File: src/rtl/leitor_velocidade_if.sv
// Segment-display speed reader bus: raw segment input, consumer ready, and the presented speed word.
// master = the reader block, slave = the consumer that drives seg_in/out_ready and takes the word.
interface leitor_velocidade_if;
  logic [7:0] seg_in;
  logic       out_ready;
  logic       chave1;
  logic       chave2;
  logic [3:0] vel_kmh;
  logic       vel_valid;
  logic       erro;

  modport master (
    input  seg_in,
    input  out_ready,
    output chave1,
    output chave2,
    output vel_kmh,
    output vel_valid,
    output erro
  );

  modport slave (
    output seg_in,
    output out_ready,
    input  chave1,
    input  chave2,
    input  vel_kmh,
    input  vel_valid,
    input  erro
  );
endinterface

File: src/rtl/leitor_velocidade.sv
// Decodes a debounced 7-segment speed glyph; vel_valid rises ESTAVEL_CICLOS+1 edges after a new glyph lands.
// The word is held until out_ready; glyph changes seen while a word is pending wait for the next handshake.
module leitor_velocidade #(
  parameter int ESTAVEL_CICLOS = 4
) (
  input logic                 clk,
  input logic                 rst_n,
  leitor_velocidade_if.master bus
);

  localparam logic [3:0] ESTAVEL = 4'(ESTAVEL_CICLOS);

  typedef enum logic [1:0] {
    ESPERA   = 2'd0,
    ENVIA    = 2'd1,
    INVALIDO = 2'd2
  } estado_t;

  logic [7:0] sync1;
  logic [7:0] s;
  logic [3:0] cnt;
  logic       estavel;

  logic       legal;
  logic [1:0] code_dec;
  logic [3:0] vel_dec;

  estado_t    estado;
  logic [7:0] ultimo;
  logic       tem_ultimo;
  logic       difere;

  logic       chave1_q;
  logic       chave2_q;
  logic [3:0] vel_q;
  logic       valid_q;
  logic       erro_q;

  // cnt tracks the run length of s itself: comparing the incoming stage against s
  // makes cnt agree with the value s holds after the same edge.
  always_ff @(posedge clk or negedge rst_n) begin
    if (!rst_n) begin
      sync1 <= 8'hFF;
      s     <= 8'hFF;
      cnt   <= 4'd0;
    end else begin
      sync1 <= bus.seg_in;
      s     <= sync1;
      if (sync1 != s) begin
        cnt <= 4'd1;
      end else if (cnt != ESTAVEL) begin
        cnt <= cnt + 4'd1;
      end
    end
  end

  assign estavel = (cnt == ESTAVEL);

  always_comb begin
    legal    = 1'b1;
    code_dec = 2'b00;
    vel_dec  = 4'd0;
    case (s)
      8'b0000_0011: begin code_dec = 2'b00; vel_dec = 4'd0; end
      8'b0010_0101: begin code_dec = 2'b01; vel_dec = 4'd2; end
      8'b1001_1001: begin code_dec = 2'b10; vel_dec = 4'd4; end
      8'b0000_0001: begin code_dec = 2'b11; vel_dec = 4'd8; end
      default:      legal = 1'b0;
    endcase
  end

  assign difere = !tem_ultimo || (s != ultimo);

  // An illegal glyph can never equal the stored one, so a stable illegal s always counts as new.
  always_ff @(posedge clk or negedge rst_n) begin
    if (!rst_n) begin
      estado     <= ESPERA;
      ultimo     <= 8'h00;
      tem_ultimo <= 1'b0;
      chave1_q   <= 1'b0;
      chave2_q   <= 1'b0;
      vel_q      <= 4'd0;
      valid_q    <= 1'b0;
      erro_q     <= 1'b0;
    end else begin
      case (estado)
        ESPERA, INVALIDO: begin
          if (estavel && legal) begin
            erro_q <= 1'b0;
            if (difere) begin
              chave1_q   <= code_dec[1];
              chave2_q   <= code_dec[0];
              vel_q      <= vel_dec;
              valid_q    <= 1'b1;
              ultimo     <= s;
              tem_ultimo <= 1'b1;
              estado     <= ENVIA;
            end else begin
              estado <= ESPERA;
            end
          end else if (estavel) begin
            erro_q <= 1'b1;
            estado <= INVALIDO;
          end
        end
        ENVIA: begin
          if (estavel && !legal) begin
            erro_q <= 1'b1;
          end
          if (bus.out_ready) begin
            valid_q <= 1'b0;
            estado  <= ESPERA;
          end
        end
        default: begin
          valid_q <= 1'b0;
          estado  <= ESPERA;
        end
      endcase
    end
  end

  assign bus.chave1    = chave1_q;
  assign bus.chave2    = chave2_q;
  assign bus.vel_kmh   = vel_q;
  assign bus.vel_valid = valid_q;
  assign bus.erro      = erro_q;

endmodule

File: src/flat_wrapper.sv
// flat-port wrapper written by rule: the top's interface ports become plain ports
module leitor_velocidade_flat 
#(
  parameter int ESTAVEL_CICLOS = 4
)
  (clk, rst_n, bus_seg_in, bus_out_ready, bus_chave1, bus_chave2, bus_vel_kmh, bus_vel_valid, bus_erro);
  leitor_velocidade_if bus_i ();
  input logic clk;
  input logic rst_n;
  input wire logic [$bits(bus_i.seg_in)-1:0] bus_seg_in;
  input wire logic [$bits(bus_i.out_ready)-1:0] bus_out_ready;
  output wire logic [$bits(bus_i.chave1)-1:0] bus_chave1;
  output wire logic [$bits(bus_i.chave2)-1:0] bus_chave2;
  output wire logic [$bits(bus_i.vel_kmh)-1:0] bus_vel_kmh;
  output wire logic [$bits(bus_i.vel_valid)-1:0] bus_vel_valid;
  output wire logic [$bits(bus_i.erro)-1:0] bus_erro;
  assign bus_i.seg_in = bus_seg_in;
  assign bus_i.out_ready = bus_out_ready;
  assign bus_chave1 = bus_i.chave1;
  assign bus_chave2 = bus_i.chave2;
  assign bus_vel_kmh = bus_i.vel_kmh;
  assign bus_vel_valid = bus_i.vel_valid;
  assign bus_erro = bus_i.erro;
  leitor_velocidade #(.ESTAVEL_CICLOS(ESTAVEL_CICLOS)) u_core (.clk(clk), .rst_n(rst_n), .bus(bus_i));
endmodule
File: config.mk
export PLATFORM = ihp-sg13g2
export DESIGN_NAME = leitor_velocidade_flat
export DESIGN_NICKNAME = d
export VERILOG_FILES = /design/src/rtl/leitor_velocidade_if.sv /design/src/rtl/leitor_velocidade.sv /design/src/flat_wrapper.sv
export SDC_FILE = /design/constraint.sdc
export NUM_CORES = 1
export LEC_CHECK = 0
export BUFFER_PORTS_ARGS = -buffer_cell sg13g2_buf_2
export CAP_MARGIN = 20
export CORE_MARGIN = 25
export CORE_UTILIZATION = 47
export CTS_CLUSTER_DIAMETER = 60
export CTS_CLUSTER_SIZE = 7
export DETAILED_ROUTE_END_ITERATION = 12
export PLACE_DENSITY = 0.81
export SLEW_MARGIN = 20
export SYNTH_ARGS = -nofsm -noshare
export SYNTH_HDL_FRONTEND = slang
export SYNTH_SLANG_ARGS = --single-unit
File: constraint.sdc
create_clock -name clk -period 1.09 [get_ports clk]
set_input_delay 0.109 -clock clk [delete_from_list [all_inputs] [get_ports clk]]
set_output_delay 0.109 -clock clk [all_outputs]
set_load 0.02 [all_outputs]
File: ihp-sg13g2_excerpts/config.mk
# Some lines of ihp-sg13g2/config.mk
# A value set with ?= is a default, which the design's own settings replace.
export DONT_USE_CELLS += \
sg13g2_lgcp_1 \
sg13g2_sighold \
sg13g2_slgcp_1 \
sg13g2_dfrbp_2
export IO_PLACER_V ?= Metal2
export IO_PLACER_H ?= Metal3
export CORE_MARGIN ?= 17.5
export PLACE_DENSITY ?= 0.65
export MIN_ROUTING_LAYER    ?= Metal2
export MAX_ROUTING_LAYER    ?= Metal5
File: ihp-sg13g2_excerpts/tech.lef
# Some lines of ihp-sg13g2/lef/sg13g2_tech.lef
LAYER Metal1
  TYPE ROUTING ;
  DIRECTION HORIZONTAL ;
  PITCH 0.42 ;
  WIDTH 0.16 ;
END Metal1
LAYER Metal2
  TYPE ROUTING ;
  DIRECTION VERTICAL ;
  PITCH 0.48 ;
  WIDTH 0.20 ;
END Metal2
LAYER Metal3
  TYPE ROUTING ;
  DIRECTION HORIZONTAL ;
  PITCH 0.42 ;
  WIDTH 0.20 ;
END Metal3
LAYER Metal4
  TYPE ROUTING ;
  DIRECTION VERTICAL ;
  PITCH 0.48 ;
  WIDTH 0.20 ;
END Metal4
LAYER Metal5
  TYPE ROUTING ;
  DIRECTION HORIZONTAL ;
  PITCH 0.42 ;
  WIDTH 0.20 ;
END Metal5
# Some lines of ihp-sg13g2/lef/sg13g2_stdcell.lef
SITE CoreSite
  CLASS CORE ;
  SIZE 0.48 BY 3.78 ;
END CoreSite
File: ihp-sg13g2_excerpts/setRC.tcl
# Some lines of ihp-sg13g2/setRC.tcl
# kohm/um and pF/um, for estimates until the routed wires are extracted.
set_layer_rc -layer Metal2 -resistance 2.53519E-03 -capacitance 1.69121E-04
set_layer_rc -layer Metal3 -resistance 1.54329E-03 -capacitance 1.82832E-04
set_layer_rc -layer Metal4 -resistance 6.31424E-04 -capacitance 1.66454E-04
set_layer_rc -layer Metal5 -resistance 6.84051E-04 -capacitance 8.57431E-05
set_wire_rc -signal -resistance 2.07259E-03 -capacitance 1.73072E-04
set_wire_rc -clock -resistance 2.48603E-03 -capacitance 1.44812E-04
File: ihp-sg13g2_excerpts/cells.lib
/* An excerpt, not the whole library; the values are those that the flow read. Cells: for some kinds
   of gate, the type with the most total area after synthesis of the first run. It also covers part
   of the worst setup path after synthesis of the first run. Some of that path's arcs have their
   delay table, with only the index points near the path's slews and loads. Where several tables fit
   an arc's edges, the slowest sets its delay; tables that set no delay on this path are left out.
   Everything else is left out. */
/* ihp-sg13g2/lib/sg13g2_stdcell_typ_1p20V_25C.lib */
library (sg13g2_stdcell_typ_1p20V_25C) {
  delay_model : table_lookup;
  capacitive_load_unit (1,pf);
  leakage_power_unit : "1pW";
  time_unit : "1ns";
  voltage_unit : "1V";
  nom_temperature : 25;
  nom_voltage : 1.2;
  operating_conditions (sg13g2_stdcell_typ_1p20V_25C) {
    process : 1;
    temperature : 25;
    voltage : 1.2;
  }
  lu_table_template (TIMING_DELAY_7x7ds1) {
    variable_1 : input_net_transition;
    variable_2 : total_output_net_capacitance;
  }
  cell (sg13g2_a22oi_1) {
    area : 10.8486;
    pin (Y) {
      direction : "output";
      function : "!((A1*A2)+(B1*B2))";
      timing () {
        related_pin : "B2";
        timing_sense : negative_unate;
        timing_type : combinational;
        when : "(A1 * !A2)";
        cell_fall (TIMING_DELAY_7x7ds1) {
          index_1 ("0.0186, 0.0966");
          index_2 ("0.001, 0.0234");
          values ( \
            "0.0346027, 0.128508", \
            "0.0598503, 0.170419" \
          );
        }
      }
    }
    pin (A1) {
      direction : "input";
      capacitance : 0.00310361;
    }
    pin (A2) {
      direction : "input";
      capacitance : 0.00309569;
    }
    pin (B1) {
      direction : "input";
      capacitance : 0.00303787;
    }
    pin (B2) {
      direction : "input";
      capacitance : 0.00301539;
    }
  }
  cell (sg13g2_buf_8) {
    area : 23.5872;
    pin (X) {
      direction : "output";
      function : "A";
      timing () {
        related_pin : "A";
        timing_sense : positive_unate;
        timing_type : combinational;
        cell_rise (TIMING_DELAY_7x7ds1) {
          index_1 ("0.174, 0.3294");
          index_2 ("0.001, 0.1872");
          values ( \
            "0.118276, 0.194256", \
            "0.153844, 0.234287" \
          );
        }
      }
    }
    pin (A) {
      direction : "input";
      capacitance : 0.00856578;
    }
  }
  cell (sg13g2_dfrbpq_1) {
    area : 48.9888;
    cell_leakage_power : 510.516;
    pin (Q) {
      direction : "output";
      function : "IQ";
      timing () {
        related_pin : "CLK";
        timing_sense : non_unate;
        timing_type : rising_edge;
        cell_rise (TIMING_DELAY_7x7ds1) {
          index_1 ("0.0186, 0.0966, 0.174");
          index_2 ("0.001, 0.0234");
          values ( \
            "0.156312, 0.221556", \
            "0.193883, 0.259702", \
            "0.219552, 0.28525" \
          );
        }
      }
    }
    pin (CLK) {
      direction : "input";
      capacitance : 0.00276968;
    }
    pin (D) {
      direction : "input";
      capacitance : 0.00141962;
    }
    pin (RESET_B) {
      direction : "input";
      capacitance : 0.00508666;
    }
    ff (IQ,IQN) {
      clear : "RESET_B'";
      clocked_on : "CLK";
      next_state : "D";
    }
  }
  cell (sg13g2_inv_1) {
    area : 5.4432;
    cell_leakage_power : 63.0032;
    pin (Y) {
      direction : "output";
      function : "!(A)";
    }
    pin (A) {
      direction : "input";
      capacitance : 0.00286745;
    }
  }
  cell (sg13g2_mux2_1) {
    area : 18.144;
    cell_leakage_power : 246.339;
    pin (X) {
      direction : "output";
      function : "(!S*A0)+(S*A1)";
      timing () {
        related_pin : "S";
        timing_sense : negative_unate;
        timing_type : combinational;
        when : "(A0 * !A1)";
        cell_fall (TIMING_DELAY_7x7ds1) {
          index_1 ("0.0186, 0.0966");
          index_2 ("0.001, 0.0234, 0.039");
          values ( \
            "0.138607, 0.204684, 0.240811", \
            "0.171992, 0.237997, 0.274246" \
          );
        }
      }
    }
    pin (A0) {
      direction : "input";
      capacitance : 0.00278055;
    }
    pin (A1) {
      direction : "input";
      capacitance : 0.00288461;
    }
    pin (S) {
      direction : "input";
      capacitance : 0.00505031;
    }
  }
  cell (sg13g2_nand2_1) {
    area : 7.2576;
    cell_leakage_power : 81.2456;
    pin (Y) {
      direction : "output";
      function : "!(A*B)";
    }
    pin (A) {
      direction : "input";
      capacitance : 0.00288593;
    }
    pin (B) {
      direction : "input";
      capacitance : 0.00297812;
    }
  }
  cell (sg13g2_nand4_1) {
    area : 10.8864;
    pin (Y) {
      direction : "output";
      function : "!(A*B*C*D)";
      timing () {
        related_pin : "C";
        timing_sense : negative_unate;
        timing_type : combinational;
        cell_fall (TIMING_DELAY_7x7ds1) {
          index_1 ("0.0966, 0.174, 0.3294");
          index_2 ("0.001, 0.0234");
          values ( \
            "0.10484, 0.287102", \
            "0.122763, 0.31317", \
            "0.149237, 0.359991" \
          );
        }
      }
    }
    pin (A) {
      direction : "input";
      capacitance : 0.00287103;
    }
    pin (B) {
      direction : "input";
      capacitance : 0.00301034;
    }
    pin (C) {
      direction : "input";
      capacitance : 0.00302907;
    }
    pin (D) {
      direction : "input";
      capacitance : 0.00299934;
    }
  }
  cell (sg13g2_nor2_1) {
    area : 7.2576;
    pin (Y) {
      direction : "output";
      function : "!(A+B)";
      timing () {
        related_pin : "B";
        timing_sense : negative_unate;
        timing_type : combinational;
        cell_rise (TIMING_DELAY_7x7ds1) {
          index_1 ("0.0186, 0.0966, 0.174");
          index_2 ("0.001, 0.0234");
          values ( \
            "0.0354437, 0.167884", \
            "0.0583183, 0.203188", \
            "0.0706742, 0.236449" \
          );
        }
      }
    }
    pin (A) {
      direction : "input";
      capacitance : 0.00304068;
    }
    pin (B) {
      direction : "input";
      capacitance : 0.00291906;
    }
  }
  cell (sg13g2_xor2_1) {
    area : 14.5152;
    cell_leakage_power : 184.817;
    pin (X) {
      direction : "output";
      function : "(A^B)";
    }
    pin (A) {
      direction : "input";
      capacitance : 0.00574527;
    }
    pin (B) {
      direction : "input";
      capacitance : 0.00513561;
    }
  }
}
---- Use of the excerpt's cells after synthesis of the first run ----
instances and area
  cell type                      number  total area (µm²)
  dfrbpq_1                       38      1,861.6
  xor2_1                         10      145.2
  mux2_1                         7       127.0
  inv_1                          15      81.6
  nand2_1                        8       58.1
  nor2_1                         7       50.8
  buf_8                          2       47.2
  nand4_1                        2       21.8
  a22oi_1                        1       10.8
  types not in the excerpt (19)  40      502.6
  all cells                      130     2,906.6

---- Cell delays on the worst setup path before layout of the first run ----
No wires, ideal clock.
start of the path
  kind .................................... reg-to-reg
  clock arrival at the launching flip-flop .. 0.0000 ns
arc by arc
  cell type  timing arc  transitions  input transition (ns)  load (pF)  arc delay (ns)
  dfrbpq_1   CLK->Q      rise->rise   0.0000                 0.0223     0.2093
  nand4_1    C->Y        rise->fall   0.0989                 0.0051     0.1387
  nor2_1     B->Y        fall->rise   0.1008                 0.0031     0.0726
  a22oi_1    B2->Y       rise->fall   0.0601                 0.0148     0.1112
  nor3_2     A->Y        fall->rise   0.1168                 0.0291     0.2267
  buf_8      A->X        rise->rise   0.2166                 0.0413     0.1447
  mux2_1     S->X        rise->fall   0.0423                 0.0014     0.1500
end of the path
  data arrival time ....................... 1.0532 ns
  required time ........................... 0.9679 ns
  path slack .............................. -0.0853 ns

==> reports/results.tsv, run 1 <==
stage	metric	value	unit
critical_path	r2r-start	u_core.s[6]$_DFF_PN1_	
critical_path	worstPathArrival	1.28	ns
clocking	clock_path_buffers	2	
critical_path	crit_start	u_core.s[6]$_DFF_PN1_	
global_route	antenna_found_initial	0	
hold_path	hold_class	primary input to async pin	
floorplanning	num_rows	20	
clocking	clk_pin_slew_worst_paths	0.04	ns
finish	n_antenna_cell	0	
floorplanning	ios	19	
finish	nets	210	
clocking	clock_sinks	38	
clocking	htreeDepth	3	
pwr	seqPwrFrac	0.710	
detailed_routing	drc_errors	0	
clocking	numCtsBuffers	9	
detailed_routing	detail_route.vias_per_cell	5.55	
timing	drv_fanout	0	
floorplanning	die_w	129	um
floorplanning	coreArea	5880	um2
synth	yosysWarnings	1	
run	max_cap_violations	0	
timing	rsz0062_at_grt	true	
global_route	grt_pass1_vias	1218	
timing	maxSlewViolCount	0	
synth	ys_seq_area_frac	0.640	
clocking	clk_latency	0.22	ns
timing	fmaxAchievable	846	MHz
floorplanning	die_area	16500	um2
finish	synthToLayoutAreaGrowth	26.2	%
synth	synthDistinctLibCells	28	
timing	maxSlewHeadroom	0.908	
finish	fillers	287	
timing	finalCritPeriodShare	1.08	
timing	tightest_slew	0.232	ns
detailed_routing	via_count	1132	
global_route	grt_max_degree	9	
detailed_routing	wl_per_cell	22.8	um
timing	period_needed	1.18	ns
finish	seqCellArea	1870	um2
synth	ys.flop_type	dfrbpq_1	
pwr	intPower	2.31	mW
timing	fin_ws	-0.0926	ns
detailed_routing	drtAntennaViolNets	0	
synth	syn_avg_cell_area	22.4	um2
pwr	clkPwrFrac	0.246	
critical_path	cp_top_family	simple AND/OR/NAND/NOR gates	
global_route	grtUsagemetal3	0.0614	
clocking	cts_tree	built	
critical_path	cp-end-kind	register	
clocking	cts_root_buffer	buf_4	
critical_path	cp-start-kind	register	
global_route	gr-usage-all-layers	0.0440	
synth	syn_area	2910	um2
critical_path	cp_cell_sequence	nand4_1 > nor2_1 > a22oi_1 > nor3_2 > buf_2 > mux2_2	
global_route	grt.metal2_usage	0.117	
finish	utilization	0.624	
critical_path	cp_slowest_cell	dfrbpq_2	
finish	final_common_cell	buf_1	
critical_path	critPathKind	register to register	
pwr	p_comb_frac	0.044	
floorplanning	die-height	129	um
detailed_routing	wl_metal4	268	um
pwr	swShare	0.140	
pwr	ir_drop	4200	uV
timing	setup_viol	13	
pwr	p_leak	162	nW
critical_path	required	1.19	ns
global_route	use_metal4	0.00490	
timing	hold_ws	0.116	ns
detailed_routing	drtPass1Iterations	4	
placed_design	gp_congestion	0.497	
detailed_routing	initialDrtViolationCount	39	
critical_path	worstPathMaxFanout	4	
detailed_routing	wl_metal3	1870	um
synth	ys_ff_latch	38	
global_route	overflow	0	
global_route	grt_pass1_wl	7700	um
finish	drive_above_1_share	0.265	
timing	hold_violations	0	
finish	layout_common_cells	buf_1 (37), dfrbpq_1 (32), buf_2 (20)	
synth	syn_nets	141	
run_status	status	finished with violations	
critical_path	cpPeakStageDelay	0.21	ns
run_status	violations	negative setup slack	
placed_design	portBuffers	17	
global_route	busiest_layer	Metal2	
floorplanning	initial_core_util	0.494	
pwr	switchingPower	0.376	mW
timing	fin_skew	0.00544	ns
detailed_routing	metal2_length	2510	um
finish	multi_input_area	949	um2
critical_path	crit_buf_inv	1	
pwr	powerDensity	732	nW/um2
synth	synthCells	130	
floorplanning	nWellTaps	0	
detailed_routing	wirelength	4660	um
placed_design	dp_hpwl	3400	um
placed_design	pre_cts_slack	-0.0794	ns
routing by layer:
layer / vias up / part of all wire
Metal1: 594 / -
Metal2: 504 / 0.54
Metal3: 34 / 0.40
Metal4: 0 / 0.058
Metal5: - / 0
power by group through the flow:
stage                     combinational, mW  sequential [mW]  clock [mW]
final                                 0.117             1.91       0.660
after global routing                  0.130             1.91       0.744
after CTS                             0.111             1.91       0.685
after detailed placement             0.0862             1.92           0
after global placement               0.0811             1.92           0
after floorplan                      0.0384             1.92           0
area by class of cell:
| type | count | area share |
|---|---|---|
| Sequential cell | 38 | 0.511 |
| Multi-Input combinational cell | 72 | 0.259 |
| Timing Repair Buffer | 61 | 0.155 |
| Clock buffer | 14 | 0.0455 |
| Inverter | 16 | 0.0252 |
| Clock inverter | 2 | 0.00297 |
| Tie cell | 1 | 0.00198 |
synthesized netlist by cell type (2+ instances only):
cell      number  share of area
inv_1         15          0.028
o21ai_1        3         0.0094
mux2_1         7          0.044
and4_1         2          0.010
nor2b_1        2         0.0062
or2_1          2         0.0062
buf_8          2          0.016
mux2_2         4          0.027
nor2_1         7          0.017
nor4_1         4          0.015
xor2_1        10          0.050
a21o_1         2         0.0087
dfrbpq_1      38           0.64
xnor2_1        9          0.045
nand3_1        2         0.0062
nand4_1        2         0.0075
nand2_1        8          0.020
worst reg2reg max path, stage by stage (launching register included):
cell and delay [ns]:
dfrbpq_2 0.21, nand4_1 0.15, nor2_1 0.10, a22oi_1 0.11, nor3_2 0.19, buf_2 0.13
mux2_2 0.18
path summary, 6_finish.rpt:
kind,to,slack (ns),depth (start not counted)
max in group asynchronous,u_core.estado[1]$_DFFE_PN0P_,0.67,2
min in group clk,u_core.estado[0]$_DFFE_PN0P_,0.12,3
min,u_core.s[0]$_DFF_PN1_,0.12,1
max,u_core.bus.vel_kmh[2]$_DFFE_PN0P_,-0.09,6
max reg2reg,u_core.bus.vel_kmh[2]$_DFFE_PN0P_,-0.09,6
min reg2reg,u_core.s[3]$_DFF_PN1_,0.21,0
stage by stage:
step,power [mW],cell area [um2],setup TNS (ns),std cells
2_1_floorplan,1.96,2910,-0.291,130
3_3_place_gp,2.00,3230,-0.182,172
3_5_place_dp,2.01,3230,-0.554,172
4_1_cts,2.70,3650,-0.635,206
5_1_grt,2.78,3670,-1.48,204
6_report,2.68,3670,-0.876,204
registers in the layout, indices dropped and copies added (netlist names):
| name | flops |
|---|---|
| u_core.bus.chave1 | 1 |
| u_core.bus.chave2 | 1 |
| u_core.bus.erro | 1 |
| u_core.bus.vel_kmh | 3 |
| u_core.bus.vel_valid | 1 |
| u_core.cnt | 4 |
| u_core.estado | 2 |
| u_core.s | 8 |
| u_core.sync1 | 8 |
| u_core.tem_ultimo | 1 |
| u_core.ultimo | 8 |
logic make-up (layout without fill, tap and decap cells):
logic type,count (synthesis),after routing,synth area share
xor gates and xnor gates,19,19,0.0949
other,1,1,0.00250
and+or+nand+nor,35,35,0.117
AOI/OAI and AO/OA,7,7,0.0250
DFF,38,38,0.640
muxes,11,11,0.0712
buffers and inverters,19,93,0.0493
timing repair:
| item | in CTS | in global routing |
|---|---|---|
| hold endpoints to repair | 8 | 0 |
| resized for setup | 8 | 8 |
| pin swaps | 5 | 11 |
| hold buffers | 8 | 0 |
| setup buffers | 11 | 1 |
| endpoints found under the setup margin | 12 | 16 |
| gates cloned | 0 | 0 |
Note: power is estimated with default switching activity, not from simulation.
==> inputs of run 2 (changes only) <==
Settings changed: SKIP_CTS_REPAIR_TIMING set to 1.
==> run 2 against run 1 <==
Net effect: the flow still finishes with violations (negative setup slack); first-iteration DRC count is 2.6% higher; wire length is 0.54% lower; clock power hardly changed; worst setup slack worse by 0.043 ns; sequential power hardly changed; maximum frequency is 3.5% lower; power hardly changed; worst hold slack worse by 0.0069 ns; largest cell class unchanged; highest routed layer is now Metal5.
==> reports/results.tsv, run 2 (synthesis results as in run 1) <==
stage	metric	value	unit
critical_path	cp_top_family	simple AND/OR/NAND/NOR gates	
run_status	status	finished with violations	
global_route	overflow	0	
floorplanning	die-height	129	um
detailed_routing	metal2_length	2580	um
pwr	p_leak	164	nW
critical_path	cp_cell_sequence	nand4_1 > nor2_1 > a22oi_1 > nor3_2 > buf_8 > mux2_2	
clocking	clock_path_buffers	2	
finish	final_cell_count_no_fill	199	
pwr	powerDensity	741	nW/um2
detailed_routing	wl_per_cell	23.3	um
finish	synthToLayoutAreaGrowth	24.6	%
global_route	antenna_found_initial	0	
detailed_routing	wl_metal4	165	um
timing	finalCritPeriodShare	1.12	
timing	fmaxAchievable	816	MHz
timing	period_needed	1.23	ns
timing	rsz0062_at_grt	true	
critical_path	critPathKind	register to register	
critical_path	worstPathArrival	1.33	ns
placed_design	dp.cells	172	
critical_path	crit_buf_inv	1	
critical_path	cp-end-kind	register	
clocking	clock_sinks	38	
timing	fin_tns_setup	-1.27	ns
critical_path	rrSetupSlack	-0.14	ns
detailed_routing	wl_metal3	1880	um
global_route	grt_pass1_vias	1109	
critical_path	required	1.19	ns
floorplanning	die_w	129	um
finish	n_antenna_cell	0	
finish	drive_above_1_share	0.251	
placed_design	dp_hpwl	3400	um
timing	setup_viol	13	
critical_path	worstPathMaxFanout	8	
clocking	clk_latency	0.22	ns
floorplanning	nWellTaps	0	
detailed_routing	drc_errors	0	
pwr	power	2.68	mW
detailed_routing	drtPass1Iterations	5	
clocking	cts_root_buffer	buf_4	
detailed_routing	initialDrtViolationCount	40	
timing	hold_violations	0	
placed_design	gp_congestion	0.497	
timing	hold_ws	0.109	ns
finish	utilization	0.616	
floorplanning	initial_core_util	0.494	
placed_design	portBuffers	17	
clocking	clk_pin_slew_worst_paths	0.04	ns
floorplanning	ios	19	
clocking	cts_tree	built	
critical_path	cp-start-kind	register	
detailed_routing	drtAntennaViolNets	0	
run	max_cap_violations	0	
finish	nets	205	
detailed_routing	via_count	1113	
detailed_routing	detail_route.vias_per_cell	5.59	
detailed_routing	wirelength	4630	um
global_route	grt_pass1_wl	6980	um
finish	final_common_cell	buf_1	
clocking	htreeDepth	3	
hold_path	hold_class	primary input to async pin	
floorplanning	num_rows	20	
run_status	violations	negative setup slack	
timing	tightest_slew	0.231	ns
critical_path	cp_slowest_cell	dfrbpq_2	
global_route	grt_max_degree	9	
timing	fin_ws	-0.136	ns
timing	maxSlewHeadroom	0.908	
floorplanning	coreArea	5880	um2
timing	maxSlewViolCount	0	
global_route	gr-usage-all-layers	0.0401	
floorplanning	die_area	16500	um2
finish	reg.largest.list	u_core.s (8), u_core.sync1 (8), u_core.ultimo (8)	
timing	drv_fanout	0	
timing	fin_skew	0.00609	ns
critical_path	cpPeakStageDelay	0.21	ns
pwr	ir_drop	4550	uV
clocking	numCtsBuffers	9	
detailed_routing	routed.top_layer	Metal5	
finish	layout_common_cells	buf_1 (33), dfrbpq_1 (32), buf_2 (19)	
[run 2: changes by cell type in the layout (fill, tap and decap cells not counted), sizes merged]
| cell | delta |
|---|---|
| buf | -5 |
[run 2: final timing paths]
check / start / end / cells after the start
hold / removal: rst_n / u_core.s[0]$_DFF_PN1_ / 1
setup / recovery: u_core.s[6]$_DFF_PN1_ / u_core.bus.vel_kmh[1]$_DFFE_PN0P_ / 6
hold reg to reg: u_core.sync1[3]$_DFF_PN1_ / u_core.s[3]$_DFF_PN1_ / 0
max in group asynchronous: rst_n / u_core.estado[1]$_DFFE_PN0P_ / 2
min in group clk: bus_out_ready / u_core.estado[0]$_DFFE_PN0P_ / 3
setup reg to reg: u_core.s[6]$_DFF_PN1_ / u_core.bus.vel_kmh[1]$_DFFE_PN0P_ / 6
[run 2: power breakdown]
part | total (mW) | switching, mW | internal (mW)
Combinational | 0.114 | 0.0561 | 0.0575
Clock | 0.662 | 0.303 | 0.359
Sequential | 1.91 | 0.0172 | 1.89
[run 2: cell type report]
type | count | area (um2)
fillers | 290 | 2260
flip-flops and latches | 38 | 1870
multi-input cells | 72 | 945
repair buffers | 56 | 530
clock buffers | 14 | 167
inverters | 16 | 88.9
clock inverters | 2 | 10.9
tie cells | 1 | 7.26
[run 2: through the flow]
step / setup slack (ns) / cell area [um2]
floorplan: -0.0487 / 2910
global placement: -0.0325 / 3230
detailed placement: -0.0794 / 3230
CTS: -0.102 / 3410
global route: -0.177 / 3620
finish: -0.136 / 3620
[run 2: per-layer routing]
| layer | up-vias | track usage |
|---|---|---|
| Metal2 | 491 | 0.105 |
| Metal4 | 2 | 0 |
| Metal5 | - | 0 |
| Metal3 | 36 | 0.0605 |
| Metal1 | 584 | - |
==> inputs of run 3 (changes only) <==
Settings changed: CTS_CLUSTER_DIAMETER 60 to 100.
Clock period 1.09 ns to 1.1 ns, I/O delays scaled along.
==> run 3 against run 2 <==
Net effect: the flow still finishes with violations (negative setup slack); clock-buffer cell count is the same; wire length shrank 2.3%; clock power up 1%; critical path depth did not move; first-iteration DRC count rose by 35%; maximum frequency up 4.7%; die area unchanged; clock skew shrank 0.00098 ns; sequential power hardly changed; worst hold slack gained 0.010 ns; flip-flop and latch count did not move; non-clock buffer count down 5.
==> reports/results.tsv, run 3 (synthesis results as in run 1) <==
stage	metric	value	unit
run_status	status	finished with violations	
run_status	violations	negative setup slack	
clocking	numCtsBuffers	9	
critical_path	cp-end-kind	register	
critical_path	cp-start-kind	register	
clocking	htreeDepth	3	
clocking	clk_latency	0.22	ns
finish	n_antenna_cell	0	
detailed_routing	wl_metal3	1830	um
floorplanning	ios	19	
detailed_routing	metal2_length	2530	um
finish	utilization	0.606	
detailed_routing	drtAntennaViolNets	0	
detailed_routing	wl_metal4	164	um
global_route	antenna_found_initial	0	
finish	drive_above_1_share	0.253	
pwr	p_leak	164	nW
timing	drv_fanout	0	
clocking	clk_pin_slew_worst_paths	0.04	ns
global_route	gr-usage-all-layers	0.0419	
floorplanning	die-height	129	um
clocking	cts_tree	built	
timing	fin_ws	-0.0706	ns
detailed_routing	wirelength	4520	um
floorplanning	nWellTaps	0	
timing	finalCritPeriodShare	1.06	
finish	layout_common_cells	buf_1 (29), dfrbpq_1 (29), buf_2 (18)	
timing	maxSlewViolCount	0	
global_route	overflow	0	
critical_path	r2r-start	u_core.s[4]$_DFF_PN1_	
pwr	powerDensity	748	nW/um2
detailed_routing	drc_errors	0	
finish	reg.largest.list	u_core.s (8), u_core.sync1 (8), u_core.ultimo (8)	
detailed_routing	wl_per_cell	23.3	um
timing	period_needed	1.17	ns
global_route	grt_pass1_vias	1116	
critical_path	critPathKind	register to register	
detailed_routing	via_count	1072	
timing	fin_skew	0.00511	ns
floorplanning	initial_core_util	0.494	
critical_path	rrSetupSlack	-0.07	ns
detailed_routing	drtPass1Iterations	4	
floorplanning	die_w	129	um
floorplanning	coreArea	5880	um2
finish	nets	200	
pwr	power	2.67	mW
run	max_cap_violations	0	
critical_path	worstPathArrival	1.27	ns
timing	maxSlewHeadroom	0.914	
timing	rsz0062_at_grt	true	
critical_path	required	1.20	ns
global_route	grt_max_degree	9	
floorplanning	num_rows	20	
placed_design	dp_hpwl	3440	um
detailed_routing	detail_route.vias_per_cell	5.53	
placed_design	portBuffers	17	
hold_path	hold_class	primary input to async pin	
finish	fillers	303	
critical_path	rr_worst_depth	6	
clocking	clock_sinks	38	
finish	multi_input_area	920	um2
pwr	ir_drop	10100	uV
finish	synthToLayoutAreaGrowth	22.6	%
clocking	cts_root_buffer	buf_4	
global_route	grt_pass1_wl	7230	um
detailed_routing	initialDrtViolationCount	54	
placed_design	gp_congestion	0.497	
clocking	clock_path_buffers	2	
finish	seqCellArea	1880	um2
timing	hold_violations	0	
critical_path	r2r_end	u_core.bus.vel_kmh[2]$_DFFE_PN0P_	
timing	tightest_slew	0.216	ns
critical_path	worstPathMaxFanout	5	
floorplanning	die_area	16500	um2
timing	fmaxAchievable	854	MHz
timing	setup_viol	12	
## run 3: cell types whose count changed in the layout (fill, tap and decap cells not counted), moves of 2 or more
cell and delta:
buf_1 -4, dfrbpq_1 -3, dfrbpq_2 +3, nor4_1 +2, nor4_2 -2
## run 3: cell type report
cell class	instances	area share
clock inverters	2	0.00305
inverters	16	0.0249
flip-flops and latches	38	0.527
clock buffers	14	0.0468
tie cells	1	0.00204
repair buffers	51	0.138
multi-input cells	72	0.258
## run 3: per-layer routing
layer | global-route usage | part of all wire | up-vias
Metal1 | - | - | 577
Metal2 | 0.115 | 0.56 | 471
Metal3 | 0.0594 | 0.40 | 24
Metal4 | 0 | 0.036 | 0
Metal5 | 0 | 0 | -
## run 3: power by group
part | switching [mW] | internal, mW
registers | 0.0177 | 1.88
logic | 0.0492 | 0.0539
clock network | 0.313 | 0.356
total | 0.380 | 2.29
## run 3: worst max-delay path, cell delays in order (launching register included)
cell      delay [ns]
dfrbpq_2        0.21
nand4_1         0.15
nor2_1          0.09
a22oi_1         0.11
nor3_2          0.16
buf_2           0.14
mux2_2          0.18
## run 3: metrics by stage
step                setup TNS, ns  setup slack (ns)  std cells  cell area, um2  hold slack, ns
CTS                        -0.791           -0.0830        183            3360         -0.0211
global placement                0            0.0158        167            3180           0.204
detailed placement         -0.569           -0.0684        167            3180           0.207
global route                -1.43            -0.144        194            3560           0.103
floorplan                  -0.231           -0.0387        130            2910           0.161
finish                     -0.467           -0.0706        194            3560           0.120
## run 3: how the worst max path moves through the flow
| stage | startpoint | end | slack [ns] |
|---|---|---|---|
| after CTS | u_core.s[1]$_DFF_PN1_ | u_core.bus.vel_kmh[2]$_DFFE_PN0P_ | -0.08 |
| final | u_core.s[4]$_DFF_PN1_ | u_core.bus.vel_kmh[2]$_DFFE_PN0P_ | -0.07 |
| after detailed placement | u_core.s[0]$_DFF_PN1_ | u_core.bus.vel_kmh[2]$_DFFE_PN0P_ | -0.07 |
| after global routing | u_core.s[4]$_DFF_PN1_ | u_core.bus.vel_kmh[2]$_DFFE_PN0P_ | -0.14 |
| after floorplan | u_core.s[5]$_DFF_PN1_ | u_core.bus.chave2$_DFFE_PN0P_ | -0.04 |
| after global placement | u_core.s[6]$_DFF_PN1_ | u_core.bus.vel_kmh[1]$_DFFE_PN0P_ | 0.02 |
